This design was run with a modified .lib file in place of the original IHP SG13G2 PDK's. Gate delays, capacitances and power were changed (see the excerpt below), so these are not the results of the original IHP SG13G2. The PDK's .lef, .gds and wire RC files are unchanged.

<file path="config.mk">
export PLATFORM = ihp-sg13g2
export DESIGN_NAME = regfile_8x2r1w_flat
export DESIGN_NICKNAME = d
export VERILOG_FILES = /design/src/rtl/regfile_8x2r1w_if.sv /design/src/rtl/regfile_8x2r1w.sv /design/src/flat_wrapper.sv
export SDC_FILE = /design/constraint.sdc
export NUM_CORES = 1
export LEC_CHECK = 0
export BUFFER_PORTS_ARGS = -buffer_cell sg13g2_buf_2
export CELL_PAD_IN_SITES_DETAIL_PLACEMENT = 0
export CELL_PAD_IN_SITES_GLOBAL_PLACEMENT = 1
export CORE_ASPECT_RATIO = 0.5
export CORE_MARGIN = 17
export CORE_UTILIZATION = 30
export DETAILED_ROUTE_END_ITERATION = 7
export HOLD_SLACK_MARGIN = 0.02
export LIB_FILES = /design/modified/sg13g2_stdcell_typ_1p20V_25C.lib
export PLACE_DENSITY = 0.53
export SETUP_SLACK_MARGIN = 0.2
export SYNTH_ARGS = -nofsm -noshare
export SYNTH_HDL_FRONTEND = slang
export SYNTH_SLANG_ARGS = --single-unit
</file>
<file path="constraint.sdc">
create_clock -name clk -period 4.01 [get_ports clk]
set_input_delay 0.401 -clock clk [delete_from_list [all_inputs] [get_ports clk]]
set_output_delay 0.401 -clock clk [all_outputs]
set_load 0.005 [all_outputs]
</file>
<file path="src/rtl/regfile_8x2r1w_if.sv">
// ============================================================================
// Module      : regfile_8x2r1w_if
// Description : Operand/result bus for the 8x2r1w register file.
//               One write port, two read selectors, the side-B immediate
//               and the registered read outputs.
// Revision    : 1.0 - initial release
// ============================================================================
`default_nettype none

interface regfile_8x2r1w_if #(
   parameter int WORD_SIZE = 8,
   parameter int NUM_REGS  = 8
);
   logic                 wr_en;
   logic [2:0]           wr_sel;
   logic [WORD_SIZE-1:0] wr_data;
   logic                 rd_en;
   logic [2:0]           rd_a_sel;
   logic [3:0]           rd_b_sel;
   logic [WORD_SIZE-1:0] imm8;
   logic [WORD_SIZE-1:0] rd_a_data;
   logic [WORD_SIZE-1:0] rd_b_data;
   logic                 rd_valid;
   logic [NUM_REGS-1:0]  written;

   // Datapath side: drives write/read requests, consumes operands
   modport master (
      output wr_en, wr_sel, wr_data, rd_en, rd_a_sel, rd_b_sel, imm8,
      input  rd_a_data, rd_b_data, rd_valid, written
   );

   // Register file side
   modport slave (
      input  wr_en, wr_sel, wr_data, rd_en, rd_a_sel, rd_b_sel, imm8,
      output rd_a_data, rd_b_data, rd_valid, written
   );
endinterface

`default_nettype wire

</file>
<file path="src/rtl/regfile_8x2r1w.sv">
// ============================================================================
// Module      : regfile_8x2r1w
// Description : 8-entry register file, one write port, two registered read
//               ports (side A, side B). Side B code 8 selects the immediate,
//               codes 9-15 return zero.
//               Optional macro REGFILE_BYPASS_EN: same-cycle write data is
//               forwarded to a read of the same register. Undefined, a read
//               returns the pre-write value.
// Revision    : 1.0 - initial release
// ============================================================================
`default_nettype none

module regfile_8x2r1w #(
   parameter int WORD_SIZE = 8,
   parameter int NUM_REGS  = 8
) (
   input  logic                  clk,
   input  logic                  rst,
   regfile_8x2r1w_if.slave       bus
);

   localparam logic [3:0] C_B_SEL_IMM = 4'd8;

   logic [NUM_REGS-1:0][WORD_SIZE-1:0] regs_d,      regs_q;
   logic [NUM_REGS-1:0]                written_d,   written_q;
   logic [WORD_SIZE-1:0]               rd_a_data_d, rd_a_data_q;
   logic [WORD_SIZE-1:0]               rd_b_data_d, rd_b_data_q;
   logic                               rd_valid_d,  rd_valid_q;
   logic [WORD_SIZE-1:0]               a_src;
   logic [WORD_SIZE-1:0]               b_src;

   // Operand source selection, with optional write-through forwarding
   always_comb begin
      a_src = regs_q[bus.rd_a_sel];
      b_src = '0;
      if (!bus.rd_b_sel[3]) begin
         b_src = regs_q[bus.rd_b_sel[2:0]];
      end else if (bus.rd_b_sel == C_B_SEL_IMM) begin
         b_src = bus.imm8;
      end
`ifdef REGFILE_BYPASS_EN
      if (bus.wr_en && (bus.wr_sel == bus.rd_a_sel)) begin
         a_src = bus.wr_data;
      end
      if (bus.wr_en && !bus.rd_b_sel[3] && (bus.wr_sel == bus.rd_b_sel[2:0])) begin
         b_src = bus.wr_data;
      end
`endif
   end

   // Next-state for storage, written bitmap and read outputs
   always_comb begin
      regs_d      = regs_q;
      written_d   = written_q;
      rd_a_data_d = rd_a_data_q;
      rd_b_data_d = rd_b_data_q;
      rd_valid_d  = bus.rd_en;
      if (bus.wr_en) begin
         regs_d[bus.wr_sel]    = bus.wr_data;
         written_d[bus.wr_sel] = 1'b1;
      end
      if (bus.rd_en) begin
         rd_a_data_d = a_src;
         rd_b_data_d = b_src;
      end
   end

   // State registers; reset clears everything and wins over a pending write
   always_ff @(posedge clk or posedge rst) begin
      if (rst) begin
         regs_q      <= '0;
         written_q   <= '0;
         rd_a_data_q <= '0;
         rd_b_data_q <= '0;
         rd_valid_q  <= 1'b0;
      end else begin
         regs_q      <= regs_d;
         written_q   <= written_d;
         rd_a_data_q <= rd_a_data_d;
         rd_b_data_q <= rd_b_data_d;
         rd_valid_q  <= rd_valid_d;
      end
   end

   assign bus.rd_a_data = rd_a_data_q;
   assign bus.rd_b_data = rd_b_data_q;
   assign bus.rd_valid  = rd_valid_q;
   assign bus.written   = written_q;

endmodule

`default_nettype wire

</file>
<file path="src/flat_wrapper.sv">
// flat-port wrapper written by rule: the top's interface ports become plain ports
module regfile_8x2r1w_flat 
#(
   parameter int WORD_SIZE = 8,
   parameter int NUM_REGS  = 8
)
  (clk, rst, bus_wr_en, bus_wr_sel, bus_wr_data, bus_rd_en, bus_rd_a_sel, bus_rd_b_sel, bus_imm8, bus_rd_a_data, bus_rd_b_data, bus_rd_valid, bus_written);
  regfile_8x2r1w_if #(.WORD_SIZE(WORD_SIZE), .NUM_REGS(NUM_REGS)) bus_i ();
  input  logic clk;
  input  logic rst;
  input wire logic [$bits(bus_i.wr_en)-1:0] bus_wr_en;
  input wire logic [$bits(bus_i.wr_sel)-1:0] bus_wr_sel;
  input wire logic [$bits(bus_i.wr_data)-1:0] bus_wr_data;
  input wire logic [$bits(bus_i.rd_en)-1:0] bus_rd_en;
  input wire logic [$bits(bus_i.rd_a_sel)-1:0] bus_rd_a_sel;
  input wire logic [$bits(bus_i.rd_b_sel)-1:0] bus_rd_b_sel;
  input wire logic [$bits(bus_i.imm8)-1:0] bus_imm8;
  output wire logic [$bits(bus_i.rd_a_data)-1:0] bus_rd_a_data;
  output wire logic [$bits(bus_i.rd_b_data)-1:0] bus_rd_b_data;
  output wire logic [$bits(bus_i.rd_valid)-1:0] bus_rd_valid;
  output wire logic [$bits(bus_i.written)-1:0] bus_written;
  assign bus_i.wr_en = bus_wr_en;
  assign bus_i.wr_sel = bus_wr_sel;
  assign bus_i.wr_data = bus_wr_data;
  assign bus_i.rd_en = bus_rd_en;
  assign bus_i.rd_a_sel = bus_rd_a_sel;
  assign bus_i.rd_b_sel = bus_rd_b_sel;
  assign bus_i.imm8 = bus_imm8;
  assign bus_rd_a_data = bus_i.rd_a_data;
  assign bus_rd_b_data = bus_i.rd_b_data;
  assign bus_rd_valid = bus_i.rd_valid;
  assign bus_written = bus_i.written;
  regfile_8x2r1w #(.WORD_SIZE(WORD_SIZE), .NUM_REGS(NUM_REGS)) u_core (.clk(clk), .rst(rst), .bus(bus_i));
endmodule
</file>
<file path="ihp-sg13g2_excerpts/config.mk">
# From ihp-sg13g2/config.mk (excerpt)
# The design's config.mk overrides what is set with ?=.
export DONT_USE_CELLS += \
sg13g2_lgcp_1 \
sg13g2_sighold \
sg13g2_slgcp_1 \
sg13g2_dfrbp_2
export CORE_MARGIN ?= 17.5
export PLACE_DENSITY ?= 0.65
export MIN_ROUTING_LAYER    ?= Metal2
export MAX_ROUTING_LAYER    ?= Metal5
</file>
<file path="ihp-sg13g2_excerpts/tech.lef">
# From ihp-sg13g2/lef/sg13g2_tech.lef (excerpt)
LAYER Metal1
  TYPE ROUTING ;
  DIRECTION HORIZONTAL ;
  PITCH 0.42 ;
  WIDTH 0.16 ;
END Metal1
LAYER Metal2
  TYPE ROUTING ;
  DIRECTION VERTICAL ;
  PITCH 0.48 ;
  WIDTH 0.20 ;
END Metal2
LAYER Metal3
  TYPE ROUTING ;
  DIRECTION HORIZONTAL ;
  PITCH 0.42 ;
  WIDTH 0.20 ;
END Metal3
LAYER Metal4
  TYPE ROUTING ;
  DIRECTION VERTICAL ;
  PITCH 0.48 ;
  WIDTH 0.20 ;
END Metal4
LAYER Metal5
  TYPE ROUTING ;
  DIRECTION HORIZONTAL ;
  PITCH 0.42 ;
  WIDTH 0.20 ;
END Metal5
# From ihp-sg13g2/lef/sg13g2_stdcell.lef (excerpt)
SITE CoreSite
  CLASS CORE ;
  SIZE 0.48 BY 3.78 ;
END CoreSite
</file>
<file path="ihp-sg13g2_excerpts/setRC.tcl">
# From ihp-sg13g2/setRC.tcl (excerpt)
# Resistance in kohm and capacitance in pF, per um of wire. Final timing uses extracted values instead.
set_layer_rc -layer Metal2 -resistance 2.53519E-03 -capacitance 1.69121E-04
set_layer_rc -layer Metal3 -resistance 1.54329E-03 -capacitance 1.82832E-04
set_layer_rc -layer Metal4 -resistance 6.31424E-04 -capacitance 1.66454E-04
set_layer_rc -layer Metal5 -resistance 6.84051E-04 -capacitance 8.57431E-05
set_wire_rc -signal -resistance 2.07259E-03 -capacitance 1.73072E-04
set_wire_rc -clock -resistance 2.48603E-03 -capacitance 1.44812E-04
</file>
<file path="ihp-sg13g2_excerpts/modified/cells.lib">
/* modified .lib: these are not the original PDK's values */
/* Excerpt of the modified library that the flow read. Cells: for some kinds of gate, the type with
   the most instances after synthesis of run 1. Some cells of the worst setup path after layout of
   run 1 are included. Some of that path's arcs have their delay table, with only the index points
   near the path's slews and loads. Where several tables fit an arc's edges, the slowest sets its
   delay; tables that set no delay on this path are left out. Further tables are examples, with
   their first few index points only. Everything else is left out. */
/* /design/modified/sg13g2_stdcell_typ_1p20V_25C.lib (modified) */
library (sg13g2_stdcell_typ_1p20V_25C) {
  delay_model : table_lookup;
  capacitive_load_unit (1,pf);
  leakage_power_unit : "1pW";
  time_unit : "1ns";
  voltage_unit : "1V";
  input_threshold_pct_fall : 50;
  input_threshold_pct_rise : 50;
  nom_voltage : 1.2;
  output_threshold_pct_fall : 50;
  output_threshold_pct_rise : 50;
  slew_lower_threshold_pct_fall : 20;
  slew_lower_threshold_pct_rise : 20;
  slew_upper_threshold_pct_fall : 80;
  slew_upper_threshold_pct_rise : 80;
  power_lut_template (POWER_7x7ds1) {
    variable_1 : input_transition_time;
    variable_2 : total_output_net_capacitance;
  }
  lu_table_template (TIMING_DELAY_7x7ds1) {
    variable_1 : input_net_transition;
    variable_2 : total_output_net_capacitance;
  }
  power_lut_template (passive_POWER_7x1ds1) {
    variable_1 : input_transition_time;
  }
  cell (sg13g2_a21oi_1) {
    area : 9.072;
    cell_leakage_power : 144.241;
    pin (Y) {
      direction : "output";
      function : "!((A1*A2)+B1)";
      max_capacitance : 0.3;
      timing () {
        related_pin : "A1";
        timing_sense : negative_unate;
        timing_type : combinational;
        cell_rise (TIMING_DELAY_7x7ds1) {
          index_1 ("0.0186, 0.0966");
          index_2 ("0.001, 0.0234, 0.039");
          values ( \
            "0.0483175, 0.184064, 0.276798", \
            "0.0748272, 0.217497, 0.310668" \
          );
        }
      }
      internal_power () {
        related_pin : "B1";
        rise_power (POWER_7x7ds1) {
          index_1 ("0.0186, 0.0966");
          index_2 ("0.001, 0.0234, 0.039");
          values ( \
            "0.00383632, 0.00460174, 0.00453113", \
            "0.00373463, 0.00417602, 0.00425818" \
          );
        }
      }
    }
    pin (A1) {
      direction : "input";
      capacitance : 0.00226044;
    }
    pin (A2) {
      direction : "input";
      capacitance : 0.00228712;
    }
    pin (B1) {
      direction : "input";
      capacitance : 0.00215872;
    }
  }
  cell (sg13g2_and3_1) {
    area : 12.7008;
    cell_leakage_power : 140.796;
    pin (X) {
      direction : "output";
      function : "(A*B*C)";
      max_capacitance : 0.3;
      timing () {
        related_pin : "A";
        timing_sense : positive_unate;
        timing_type : combinational;
        cell_rise (TIMING_DELAY_7x7ds1) {
          index_1 ("0.0186, 0.0966");
          index_2 ("0.001, 0.0234, 0.039");
          values ( \
            "0.116871, 0.21516, 0.272312", \
            "0.15821, 0.257163, 0.31469" \
          );
        }
      }
    }
    pin (A) {
      direction : "input";
      capacitance : 0.00180036;
    }
    pin (B) {
      direction : "input";
      capacitance : 0.00178523;
    }
    pin (C) {
      direction : "input";
      capacitance : 0.00179096;
    }
  }
  cell (sg13g2_buf_1) {
    area : 7.2576;
    cell_leakage_power : 125.761;
    pin (X) {
      direction : "output";
      function : "A";
      max_capacitance : 0.3;
      timing () {
        related_pin : "A";
        timing_sense : positive_unate;
        timing_type : combinational;
        cell_rise (TIMING_DELAY_7x7ds1) {
          index_1 ("0.0186, 0.0966, 0.174, 0.3294, 0.6408");
          index_2 ("0.001, 0.0234, 0.039, 0.0648");
          values ( \
            "0.0705753, 0.163747, 0.225625, 0.327763", \
            "0.117824, 0.211904, 0.273882, 0.37586", \
            "0.147379, 0.242506, 0.304367, 0.406516", \
            "0.188729, 0.28784, 0.349584, 0.451272", \
            "0.24432, 0.353591, 0.414806, 0.516365" \
          );
        }
      }
    }
    pin (A) {
      direction : "input";
      capacitance : 0.00201442;
    }
  }
  cell (sg13g2_buf_2) {
    area : 9.072;
    pin (X) {
      direction : "output";
      function : "A";
      max_capacitance : 0.6;
      timing () {
        related_pin : "A";
        timing_sense : positive_unate;
        timing_type : combinational;
        cell_rise (TIMING_DELAY_7x7ds1) {
          index_1 ("0.0186, 0.0966");
          index_2 ("0.001, 0.0468");
          values ( \
            "0.079617, 0.179207", \
            "0.132782, 0.233907" \
          );
        }
      }
    }
    pin (A) {
      direction : "input";
      capacitance : 0.00233114;
    }
  }
  cell (sg13g2_dfrbpq_1) {
    area : 48.9888;
    cell_leakage_power : 857.667;
    pin (Q) {
      direction : "output";
      function : "IQ";
      max_capacitance : 0.3;
      timing () {
        related_pin : "CLK";
        timing_sense : non_unate;
        timing_type : rising_edge;
        cell_rise (TIMING_DELAY_7x7ds1) {
          index_1 ("0.0186, 0.0966");
          index_2 ("0.001, 0.0234");
          values ( \
            "0.206332, 0.292454", \
            "0.255926, 0.342807" \
          );
        }
      }
    }
    pin (CLK) {
      direction : "input";
      capacitance : 0.00221574;
      internal_power () {
        rise_power (passive_POWER_7x1ds1) {
          index_1 ("0.0186, 0.0966");
          values ( \
            "0.0143608, 0.0138587" \
          );
        }
      }
    }
    pin (D) {
      direction : "input";
      capacitance : 0.0011357;
    }
    pin (RESET_B) {
      direction : "input";
      capacitance : 0.00406933;
    }
    ff (IQ,IQN) {
      clear : "RESET_B'";
      clocked_on : "CLK";
      next_state : "D";
    }
  }
  cell (sg13g2_inv_1) {
    area : 5.4432;
    cell_leakage_power : 55.4428;
    pin (Y) {
      direction : "output";
      function : "!(A)";
      max_capacitance : 0.3;
      timing () {
        related_pin : "A";
        timing_sense : negative_unate;
        timing_type : combinational;
        cell_rise (TIMING_DELAY_7x7ds1) {
          index_1 ("0.0186, 0.0966, 0.174");
          index_2 ("0.001, 0.0234, 0.039");
          values ( \
            "0.0255002, 0.105272, 0.15889", \
            "0.0493934, 0.15795, 0.213704", \
            "0.0613295, 0.199677, 0.261934" \
          );
        }
      }
    }
    pin (A) {
      direction : "input";
      capacitance : 0.00298215;
    }
  }
  cell (sg13g2_mux2_1) {
    area : 18.144;
    cell_leakage_power : 285.753;
    pin (X) {
      direction : "output";
      function : "(!S*A0)+(S*A1)";
      max_capacitance : 0.3;
      internal_power () {
        related_pin : "S";
        rise_power (POWER_7x7ds1) {
          index_1 ("0.0186, 0.0966, 0.174");
          index_2 ("0.001, 0.0234, 0.039");
          values ( \
            "0.015612, 0.0162667, 0.016314", \
            "0.0154549, 0.0160764, 0.0161768", \
            "0.0154013, 0.0159009, 0.0160069" \
          );
        }
      }
    }
    pin (A0) {
      direction : "input";
      capacitance : 0.00272494;
    }
    pin (A1) {
      direction : "input";
      capacitance : 0.00282692;
    }
    pin (S) {
      direction : "input";
      capacitance : 0.0049493;
    }
  }
  cell (sg13g2_mux4_1) {
    area : 38.1024;
    pin (X) {
      direction : "output";
      function : "(A0*(!S0*!S1))+(A1*(S0*!S1))+(A2*(!S0*S1))+(A3*(S0*S1))";
      max_capacitance : 0.3;
      timing () {
        related_pin : "A3";
        timing_sense : positive_unate;
        timing_type : combinational;
        cell_rise (TIMING_DELAY_7x7ds1) {
          index_1 ("0.0966, 0.174");
          index_2 ("0.001, 0.0234");
          values ( \
            "0.292325, 0.427698", \
            "0.340442, 0.477315" \
          );
        }
      }
    }
    pin (A0) {
      direction : "input";
      capacitance : 0.00272675;
    }
    pin (A1) {
      direction : "input";
      capacitance : 0.00270455;
    }
    pin (A2) {
      direction : "input";
      capacitance : 0.00272543;
    }
    pin (A3) {
      direction : "input";
      capacitance : 0.00278595;
    }
    pin (S0) {
      direction : "input";
      capacitance : 0.0080838;
    }
    pin (S1) {
      direction : "input";
      capacitance : 0.00491769;
    }
  }
  cell (sg13g2_nand2b_1) {
    area : 9.072;
    cell_leakage_power : 137.621;
    pin (Y) {
      direction : "output";
      function : "!(!A_N*B)";
      max_capacitance : 0.3;
      timing () {
        related_pin : "B";
        timing_sense : negative_unate;
        timing_type : combinational;
        cell_fall (TIMING_DELAY_7x7ds1) {
          index_1 ("0.0966, 0.174, 0.3294, 0.6408");
          index_2 ("0.001, 0.0234");
          values ( \
            "0.104599, 0.287222", \
            "0.128978, 0.340001", \
            "0.160753, 0.427107", \
            "0.203276, 0.563031" \
          );
        }
      }
    }
    pin (A_N) {
      direction : "input";
      capacitance : 0.00181617;
    }
    pin (B) {
      direction : "input";
      capacitance : 0.00245055;
    }
  }
  cell (sg13g2_nor2b_1) {
    area : 9.072;
    cell_leakage_power : 196.69;
    pin (Y) {
      direction : "output";
      function : "!(A+!B_N)";
      max_capacitance : 0.3;
      timing () {
        related_pin : "A";
        timing_sense : negative_unate;
        timing_type : combinational;
        cell_rise (TIMING_DELAY_7x7ds1) {
          index_1 ("0.0186, 0.0966");
          index_2 ("0.001, 0.0234");
          values ( \
            "0.0370881, 0.176492", \
            "0.0611668, 0.213528" \
          );
        }
      }
    }
    pin (A) {
      direction : "input";
      capacitance : 0.00254343;
    }
    pin (B_N) {
      direction : "input";
      capacitance : 0.00197136;
    }
  }
  cell (sg13g2_o21ai_1) {
    area : 9.072;
    cell_leakage_power : 124.107;
    pin (Y) {
      direction : "output";
      function : "!((A1+A2)*B1)";
      max_capacitance : 0.3;
      timing () {
        related_pin : "A2";
        timing_sense : negative_unate;
        timing_type : combinational;
        cell_fall (TIMING_DELAY_7x7ds1) {
          index_1 ("0.0186, 0.0966, 0.174");
          index_2 ("0.001, 0.0234");
          values ( \
            "0.0475801, 0.161744", \
            "0.0757044, 0.204177", \
            "0.0910783, 0.239159" \
          );
        }
      }
      timing () {
        related_pin : "B1";
        timing_sense : negative_unate;
        timing_type : combinational;
        when : "(!A1 * A2)";
        cell_rise (TIMING_DELAY_7x7ds1) {
          index_1 ("0.0966, 0.174");
          index_2 ("0.001, 0.0234");
          values ( \
            "0.0604903, 0.17818", \
            "0.0756399, 0.221974" \
          );
        }
      }
    }
    pin (A1) {
      direction : "input";
      capacitance : 0.0032704;
    }
    pin (A2) {
      direction : "input";
      capacitance : 0.00324038;
    }
    pin (B1) {
      direction : "input";
      capacitance : 0.00311334;
    }
  }
  cell (sg13g2_or2_1) {
    area : 9.072;
    cell_leakage_power : 101.108;
    pin (X) {
      direction : "output";
      function : "(A+B)";
      max_capacitance : 0.3;
      timing () {
        related_pin : "A";
        timing_sense : positive_unate;
        timing_type : combinational;
        cell_rise (TIMING_DELAY_7x7ds1) {
          index_1 ("0.0186, 0.0966");
          index_2 ("0.001, 0.0234");
          values ( \
            "0.0631307, 0.137022", \
            "0.104754, 0.179231" \
          );
        }
      }
    }
    pin (A) {
      direction : "input";
      capacitance : 0.00212313;
    }
    pin (B) {
      direction : "input";
      capacitance : 0.00197552;
    }
  }
}
</file>
(results with the modified .lib)
## Use of the excerpt's cells after synthesis of run 1

Cells by type:

| cell type | number | area of all instances (um^2) |
|---|---|---|
| dfrbpq_1 | 89 | 4360.0 |
| mux2_1 | 64 | 1161.2 |
| mux4_1 | 30 | 1143.1 |
| a21oi_1 | 20 | 181.4 |
| o21ai_1 | 16 | 145.2 |
| nand2b_1 | 15 | 136.1 |
| nor2b_1 | 14 | 127.0 |
| buf_1 | 12 | 87.1 |
| buf_2 | 5 | 45.4 |
| inv_1 | 4 | 21.8 |
| or2_1 | 3 | 27.2 |
| and3_1 | 1 | 12.7 |
| other types (13) | 45 | 680.1 |
| total | 318 | 8128.2 |

## Worst setup path after layout of run 1, arc by arc

With extracted wires. A load is pins plus wire; the timer also models wire resistance, so a delay can differ from the table's value at that load.

- Path type: input to register
- Arrival at the input port: 0.4010 ns

Arcs:

| cell type | arc | transitions | input wire delay (ns) | input slew (ns) | fanout | load (pF) | cell delay (ns) | arrival at the output (ns) |
|---|---|---|---|---|---|---|---|---|
| buf_2 | A to X | rise to rise | 0.0000 | 0.0001 | 4 | 0.0212 | 0.1105 | 0.5116 |
| buf_1 | A to X | rise to rise | 0.0003 | 0.0742 | 6 | 0.0219 | 0.1916 | 0.7035 |
| buf_1 | A to X | rise to rise | 0.0001 | 0.1372 | 7 | 0.0622 | 0.3807 | 1.0843 |
| buf_1 | A to X | rise to rise | 0.0004 | 0.3651 | 8 | 0.0326 | 0.3314 | 1.4161 |
| nand2b_1 | B to Y | rise to fall | 0.0003 | 0.1987 | 1 | 0.0047 | 0.1699 | 1.5863 |
| o21ai_1 | B1 to Y | fall to rise | 0.0000 | 0.1022 | 1 | 0.0048 | 0.0822 | 1.6685 |
| mux4_1 | A3 to X | rise to rise | 0.0000 | 0.1055 | 1 | 0.0099 | 0.3519 | 2.0205 |
| o21ai_1 | A2 to Y | rise to fall | 0.0002 | 0.1092 | 1 | 0.0022 | 0.0855 | 2.1062 |

- Arrival: 2.1062 ns
- Required time: 4.2460 ns
- Path slack: 2.1398 ns

(results with the modified .lib)
==> results.cfg, run 1 <==
[flow_run]
cap_viol_max_count = 0

[power_and_ir_drop]
vdd.ir_drop.worst_uv = 3435
power_leakage_nw = 1758
design_power_total_mw = 3.443
p_per_area_mw_per_mm2 = 374.6

[setup_path]
worst_ep_arrival_time_ns = 2.11
worst_reg2reg_startpoint = u_core.regs_q[58]
crit_type = in2reg
r2r_path_end = u_core.bus.rd_b_data[2]
crit_path_end_kind = register
r2r_slack_ns = 2.80
rr_worst_depth = 4
crit_path_start_kind = input pin
worst_ep_required_time_ns = 4.25
worstPathMaxFanout = 8

[route]
drcViolationCount = 0
postRouteWirelength_um = 16710
metal3_wirelength_um = 8779
route.layer.metal2.wl_um = 7770
route.detailed.vias_per_inst = 6.888
vias = 2769
top_metal_layer_carrying_routed_signals = Metal4
count_of_nets_left_with_antenna_violations_after_detail_routing = 0
route.detailed.wl_per_inst_um = 41.55
drt_pass1_iterations = 4
detailedRoute.firstIterationViolations = 94
metal4WireLength_um = 154

[timing]
number_of_max_fanout_violations_in_the_final_report = 1
fin_ws_ns = 2.140
drv_slew = 0
finalHoldViolCount = 0
tns_ns = 0
timing.clock.skew_ns = 0.004015
layout_worst_path_cycle_share_pct = 46.64
timing_worst_slew_pin_value_ns = 0.6681
worst_slew_margin_rel_pct = 73.35
maxClockFrequency_ghz = 0.5347
clock_period_minus_final_worst_setup_slack_ns = 1.870
finalSetupViolCount = 0
rsz0062_at_grt = no

[clock_network]
clk_pin_slew_worst_paths_ns = 0.04
cts-buffers-inserted = 17
htreeDepth = 4
cts_hold_buffers = 0
cts_setup_buffers = 0
cts-root-to-sink-buffers = 2
cts_tree = built
worst_skew_pair.late_latency_ns = 0.42
post_cts.resized_instances = 0
root_buffer = buf_8
clkSinkCount = 89

[run_status]
status = complete, but fails checks
failed_checks = fanout limit

[yosys]
synth.lib_cells_used.distinct = 25
syn_nets = 348
synth_sequential_area_ratio_pct = 53.64
register_bit_count_reported_by_yosys = 89
yosysWarnings = 1
ys_dominant_reg_cell = dfrbpq_1
postSynthAreaPerCell_um2 = 25.56
synth_cells = 318
syn-cell-area_mm2 = 0.008129

[final_layout]
multi_input_comb_area_mm2 = 0.003222
fraction_of_final_layout_cells_with_drive_strength_greater_than_1_pct = 20.65
fin_nets = 427
fill_cells = 1640
diodes = 0
area_delta_synth_final_pct = 13.06
post-route-util_pct = 34.88
register_area_mm2 = 0.004360

[global_routing]
grtUsageTotal_pct = 5.792
first_global_vias = 3197
maximum_number_of_pins_on_one_net_before_global_route_repair = 17
wire_length_of_the_first_global_routing_pass_um = 25380
number_of_antenna_violations_at_the_first_check_in_global_routing = 0
grt_overflow = 0

[placed_design]
dp_worst_setup_slack_ns = 1.686
buffer_ports.inserted = 54
detailed_place_hpwl_um = 12910
gpl.final_weighted_congestion = 0.5011

[die]
rows = 30
die_x_um = 266.8
core_area_mm2 = 0.02635
die_area_mm2 = 0.04012
ioPinCount = 55
initial_utilization_pct = 30.85
die-height_um = 150.4
tap-cell-count = 0

[hold_path]
hold_end = u_core.bus.rd_valid
hold_wc_path_type = in2reg
timing.hold.worst.start = bus_rd_en
number_of_stages_on_the_worst_hold_path = 1
[Yosys cell counts, types with 2 or more instances]
cell type  count  area, um2
nor2_1         9      65.32
nor3_1         2      18.14
or2_1          3      27.22
o21ai_1       16      145.2
mux4_1        30       1143
mux2_1        64       1161
inv_1          4      21.77
a21oi_2        2      29.03
buf_2          5      45.36
buf_1         12      87.09
buf_16         4      181.4
nor2b_1       14      127.0
buf_4          8      116.1
nand2_1        2      14.52
buf_8          4      94.35
a22oi_1        8      86.79
dfrbpq_1      89       4360
nand2b_1      15      136.1
nand3_1        2      18.14
a21oi_1       20      181.4
[placed cells by master (no fill, tap or decap)]
master / count
nor4_2: 1
a22oi_1: 8
a21oi_1: 20
buf_2: 61
a21oi_2: 2
buf_1: 39
mux2_1: 64
mux4_1: 30
nand3_1: 2
o21ai_1: 16
or2_1: 3
inv_1: 4
and3_1: 1
buf_16: 16
dfrbpq_1: 89
nand2_2: 1
nor2b_2: 1
nand2_1: 2
nor2b_1: 14
nor3_1: 2
nand4_1: 1
nor2_1: 9
buf_8: 1
nand2b_1: 15
[flip-flops by register name, indices dropped and copies added (netlist names)]
name / flops
u_core.bus.rd_a_data: 8
u_core.bus.written: 8
u_core.regs_q: 64
u_core.bus.rd_valid: 1
u_core.bus.rd_b_data: 8
[through the flow]
stage               hold WS [ns]  cells  instance area [um2]
CTS                       0.1444    402                 9190
detailed placement        0.3483    378                 8377
global route              0.1425    402                 9190
finish                    0.1631    402                 9190
global placement          0.3492    378                 8377
floorplan                 0.3439    318                 8129
[cells by family (layout without fill, tap and decap cells)]
kind of cell / Yosys count / in the layout / share of synthesized area, %
compound gates: 46 / 46 / 5.443
mux: 94 / 94 / 28.35
buf+inv: 37 / 121 / 6.719
flops: 89 / 89 / 53.64
simple gates: 52 / 52 / 5.848
[critical path: stages]
cell	delay [ns]
buf_2	0.11
buf_1	0.19
buf_1	0.38
buf_1	0.33
nand2b_1	0.17
o21ai_1	0.08
mux4_1	0.35
o21ai_1	0.09
[where the power goes]
part,internal (mW),total [mW],switching [mW]
clock network,0.871,1.12,0.247
logic,0.321,0.427,0.106
registers,1.81,1.90,0.0825
[layout make-up]
cell class | instances | share of cell area (%)
Clock buffer | 24 | 8.845
Timing Repair Buffer | 93 | 8.411
Inverter | 4 | 0.2369
Sequential cell | 89 | 47.44
Multi-Input combinational cell | 192 | 35.06
[layer usage]
layer   global-route usage [%]  vias up
Metal1                       -     1428
Metal4                       0        0
Metal5                       0        -
Metal3                   10.56       21
Metal2                   12.88     1320
[how the worst max path moves through the flow]
stage	endpoint	slack [ns]	startpoint
floorplan	u_core.bus.rd_a_data[0]	1.72	rst
global placement	u_core.bus.rd_b_data[2]	1.69	bus_rd_b_sel[2]
detailed placement	u_core.bus.rd_b_data[2]	1.69	bus_rd_b_sel[2]
CTS	u_core.bus.rd_b_data[2]	2.13	bus_rd_b_sel[2]
global route	u_core.bus.rd_b_data[2]	1.93	bus_rd_b_sel[2]
finish	u_core.bus.rd_b_data[2]	2.14	bus_rd_b_sel[2]
Note: power is estimated with default switching activity, not from simulation.
==> run 2: changes to the inputs <==
- clock period: 4.01 -> 1.8 ns (I/O delays scaled with it)
(results with the modified .lib)
==> results.cfg, run 2 (same netlist as run 1, synthesis figures left out) <==
[route]
vias = 2823
metal4WireLength_um = 70
postRouteWirelength_um = 16140
top_metal_layer_carrying_routed_signals = Metal4
route.detailed.vias_per_inst = 6.658
route.layer.metal2.wl_um = 7700
detailedRoute.firstIterationViolations = 118
route.detailed.wl_per_inst_um = 38.07
count_of_nets_left_with_antenna_violations_after_detail_routing = 0
drcViolationCount = 0
drt_pass1_iterations = 4
metal3_wirelength_um = 8371

[setup_path]
worstPathMaxFanout = 3
critPathMostFrequentCell = o21ai_1
worst_reg2reg_startpoint = u_core.regs_q[42]
crit_type = reg2reg
rr_worst_depth = 4
crit_path_start_kind = register
crit_slowest_cell = mux4_1
bufs_and_invs_on_worst_path = 0
worst_ep_required_time_ns = 2.02
largest_stage_delay_worst_path_ns = 0.37
crit_path_cell_trace = nand2b_1, o21ai_1, mux4_1, o21ai_1
timing.critical_path.from = u_core.regs_q[42]
r2r_path_end = u_core.bus.rd_b_data[2]
r2r_slack_ns = 0.59
crit_path_end_kind = register
worstSetupEndpoint = u_core.bus.rd_b_data[2]
worst_ep_arrival_time_ns = 1.43
timing.critical_path.max_delay_family = multiplexers
worstSetupPathDepth = 4

[placed_design]
buffer_ports.inserted = 54
post_dp_cell_area_mm2 = 0.008600
gpl.final_weighted_congestion = 0.4872
detailed_place_hpwl_um = 12740

[clock_network]
clk_pin_slew_worst_paths_ns = 0.04
cts-buffers-inserted = 17
htreeDepth = 4
root_buffer = buf_8
cts_tree = built
post_cts.resized_instances = 0
cts_setup_buffers = 0
cts_hold_buffers = 8
clkSinkCount = 89
cts-root-to-sink-buffers = 2
worst_skew_pair.late_latency_ns = 0.42

[timing]
worst_slew_margin_rel_pct = 83.25
finalSetupViolCount = 0
timing.clock.skew_ns = 0.002970
rsz0062_at_grt = no
tns_ns = 0
timing_worst_slew_pin_value_ns = 0.4199
drv_slew = 0
finalHoldViolCount = 0
number_of_max_fanout_violations_in_the_final_report = 1
clock_period_minus_final_worst_setup_slack_ns = 1.206
layout_worst_path_cycle_share_pct = 67.00
maxClockFrequency_ghz = 0.8291

[final_layout]
fin_nets = 449
register_area_mm2 = 0.004360
number_of_flip_flops_under_the_largest_register_name = 64
leading_cell_type_in_the_layout_fill_and_taps_excluded = dfrbpq_1
multi_input_comb_area_mm2 = 0.003222
layout.cells.most_common_list = dfrbpq_1 (89), mux2_1 (64), buf_2 (64)
area_delta_synth_final_pct = 17.41
post-route-util_pct = 36.23
finalInstanceArea_mm2 = 0.009544
register_bank_with_the_most_flops = u_core.regs_q
fill_cells = 1615
diodes = 0
fraction_of_final_layout_cells_with_drive_strength_greater_than_1_pct = 22.17

[power_and_ir_drop]
p_per_area_mw_per_mm2 = 807.1
vdd.ir_drop.worst_uv = 12830
power_leakage_nw = 1733

[die]
core_area_mm2 = 0.02635
die-height_um = 150.4
die_area_mm2 = 0.04012
ioPinCount = 55
die_x_um = 266.8
initial_utilization_pct = 30.85
tap-cell-count = 0
rows = 30

[hold_path]
hold_wc_path_type = in2reg

[global_routing]
wire_length_of_the_first_global_routing_pass_um = 24160
maximum_number_of_pins_on_one_net_before_global_route_repair = 17
number_of_antenna_violations_at_the_first_check_in_global_routing = 0
grt_overflow = 0
grtUsageTotal_pct = 5.507
first_global_vias = 3145

[flow_run]
cap_viol_max_count = 0

[run_status]
failed_checks = fanout limit
status = complete, but fails checks
-- run 2: area by class of cell --
type / count / area share (%)
Sequential cell: 89 / 45.68
Inverter: 4 / 0.2471
Clock buffer: 24 / 8.517
Multi-Input combinational cell: 192 / 33.76
Timing Repair Buffer: 115 / 11.79
-- run 2: per-layer routing --
metal	global-route usage, %	vias to the layer above
Metal1	-	1471
Metal2	12.14	1337
Metal3	10.11	15
Metal4	0	0
Metal5	0	-
-- run 2: report_power, final --
part           internal, mW  switching (mW)
logic                 0.743           0.236
clock network          1.94           0.559
registers              4.04           0.181
-- run 2: worst min-delay path, stage by stage --
cell and delay, ns:
buf_2 0.13, nor2_1 0.08, a21oi_1 0.03
-- run 2: worst min-delay path by stage --
stage                                  startpoint                      end  slack, ns  cells after the start
after CTS                               bus_rd_en  u_core.bus.rd_a_data[6]       0.02                      3
after global routing                    bus_rd_en  u_core.bus.rd_a_data[7]       0.03                      3
final                                   bus_rd_en  u_core.bus.rd_a_data[6]       0.05                      3
after floorplan                         bus_rd_en      u_core.bus.rd_valid       0.22                      0
after detailed placement  u_core.bus.rd_a_data[5]  u_core.bus.rd_a_data[5]       0.35                      2
after global placement    u_core.bus.rd_a_data[5]  u_core.bus.rd_a_data[5]       0.35                      2
-- run 2: through the flow --
step / total power [mW] / hold slack (ns) / instances / setup slack (ns)
floorplan: 4.985 / 0.2225 / 318 / 0.5284
global route: 7.928 / 0.03125 / 424 / 0.4636
detailed placement: 5.241 / 0.3513 / 392 / 0.3142
global placement: 5.229 / 0.3506 / 392 / 0.3152
CTS: 7.752 / 0.02039 / 424 / 0.5859
finish: 7.703 / 0.04600 / 424 / 0.5939
==> run 3: changes to the inputs <==
- PLACE_DENSITY: 0.53 -> 0.55
- clock period: 1.8 -> 1 ns (I/O delays scaled with it)
(results with the modified .lib)
==> results.cfg, run 3 (same netlist as run 1, synthesis figures left out) <==
[die]
initial_utilization_pct = 30.85
die_x_um = 266.8
core_area_mm2 = 0.02635
ioPinCount = 55
tap-cell-count = 0
die-height_um = 150.4
die_area_mm2 = 0.04012
rows = 30

[global_routing]
first_global_vias = 3633
wire_length_of_the_first_global_routing_pass_um = 26770
grt_overflow = 0
number_of_antenna_violations_at_the_first_check_in_global_routing = 0
maximum_number_of_pins_on_one_net_before_global_route_repair = 17
grtUsageTotal_pct = 6.096

[setup_path]
worst_ep_arrival_time_ns = 1.32
crit_path_cell_trace = nand2b_1, o21ai_1, mux4_1, o21ai_1
worst_ep_required_time_ns = 1.25
crit_path_end_kind = register
crit_type = reg2reg
largest_stage_delay_worst_path_ns = 0.34
critPathMostFrequentCell = o21ai_1
crit_path_start_kind = register
crit_slowest_cell = mux4_1
worstPathMaxFanout = 2

[placed_design]
gpl.final_weighted_congestion = 0.5030
placed_cells_incl_taps = 446
post_dp_cell_area_mm2 = 0.009391
dp_worst_setup_slack_ns = -0.5786
detailed_place_hpwl_um = 13700
buffer_ports.inserted = 54

[final_layout]
multi_input_comb_area_mm2 = 0.003362
layout.cells.most_common_list = buf_1 (86), buf_2 (72), mux2_1 (64)
diodes = 0
fraction_of_final_layout_cells_with_drive_strength_greater_than_1_pct = 40.63
number_of_flip_flops_under_the_largest_register_name = 64
fin_nets = 537
register_bank_with_the_most_flops = u_core.regs_q
finalInstanceArea_mm2 = 0.01107
area_delta_synth_final_pct = 36.14
leading_cell_type_in_the_layout_fill_and_taps_excluded = buf_1
fill_cells = 1526
fin_cells = 512
register_area_mm2 = 0.004440

[flow_run]
cap_viol_max_count = 0

[route]
detailedRoute.firstIterationViolations = 101
route.detailed.wl_per_inst_um = 34.91
postRouteWirelength_um = 17880
vias = 3129
count_of_nets_left_with_antenna_violations_after_detail_routing = 0
route.detailed.vias_per_inst = 6.111
drcViolationCount = 0
drt_pass1_iterations = 4

[timing]
layout_worst_path_cycle_share_pct = 107.3
drv_slew = 0
finalHoldViolCount = 0
clock_period_minus_final_worst_setup_slack_ns = 1.073
timing.clock.skew_ns = 0.003675
tns_ns = -0.2152
rsz0062_at_grt = yes
finalSetupViolCount = 7
number_of_max_fanout_violations_in_the_final_report = 1
fin_ws_ns = -0.07347
maxClockFrequency_ghz = 0.9316
worst_slew_margin_rel_pct = 90.73
timing_worst_slew_pin_value_ns = 0.2325

[clock_network]
cts_tree = built
worst_skew_pair.late_latency_ns = 0.42
clkSinkCount = 89
htreeDepth = 4
cts-root-to-sink-buffers = 2
root_buffer = buf_8
cts-buffers-inserted = 17
clk_pin_slew_worst_paths_ns = 0.04

[power_and_ir_drop]
seq_power_share_pct = 52.6
power_internal_mw = 12.74
power.share.switching_pct = 13.03
power_leakage_nw = 1622
p_per_area_mw_per_mm2 = 1324
vdd.ir_drop.worst_uv = 21560
clock_network_fraction_of_design_power_pct = 30.8
switchingPower_mw = 1.909
comb_power_share_pct = 16.6

[run_status]
status = complete, but fails checks
failed_checks = fanout limit, setup timing

[hold_path]
hold_wc_path_type = in2reg
run 3: changes by cell type in the layout (fill, tap and decap cells not counted), sizes merged:
| cell | delta |
|---|---|
| buf | +86 |
| dlygate4sd3 | +2 |
run 3: power by group through the flow:
stage                     Sequential (mW)  Clock, mW  Combinational, mW
after floorplan                      7.55          0               1.45
after global placement               7.65          0               2.04
after detailed placement             7.67          0               2.07
after CTS                            7.67       4.55               2.30
after global routing                 7.76       4.71               2.60
final                                7.70       4.50               2.44
run 3: repair_timing:
action | 4_1_cts | 5_1_grt
pin swaps | 3 | 5
setup buffers | 26 | 6
hold buffers | 10 | 0
resized for setup | 60 | 37
hold endpoints to repair | 9 | 0
cloned | 0 | 0
setup endpoints to repair | 76 | 82
run 3: worst paths after layout:
path	from	endpoint	slack [ns]	depth (start not counted)
worst max-delay path	u_core.regs_q[60]	u_core.bus.rd_b_data[4]	-0.07	4
worst min register to register	u_core.bus.rd_a_data[4]	u_core.bus.rd_a_data[4]	0.39	2
worst max register to register	u_core.regs_q[60]	u_core.bus.rd_b_data[4]	-0.07	4
worst min-delay path	bus_rd_a_sel[2]	u_core.bus.rd_a_data[6]	0.01	3
min in group asynchronous	rst	u_core.regs_q[19]	0.11	3
max in group asynchronous	rst	u_core.regs_q[46]	0.29	6
run 3: worst max-delay path: cells and delay by family (launching register included):
family             cells  cell delay, ns
AOI/OAI and AO/OA      2            0.18
DFF                    1            0.24
muxes                  1            0.34
and+or+nand+nor        1            0.14
run 3: routing by layer:
metal | vias to the layer above | wire length, um | track usage, %
Metal1 | 1653 | - | -
Metal2 | 1460 | 9129 | 14.22
Metal3 | 16 | 8678 | 10.62
Metal4 | 0 | 66 | 0
Metal5 | - | 0 | 0
run 3: per-stage QoR:
step	hold slack, ns	power (mW)	util, %
after floorplan	0.1425	8.994	-
after global placement	0.3522	9.689	35.59
after detailed placement	0.3507	9.739	35.65
after CTS	0.02357	14.52	40.86
after global routing	0.03079	15.07	42.00
final	0.01431	14.65	42.00
run 3: layout make-up:
cell class | instances | area share, %
inverters | 4 | 0.2459
clock buffers | 24 | 7.345
flip-flops and latches | 89 | 40.12
multi-input cells | 192 | 30.38
repair buffers | 203 | 21.91
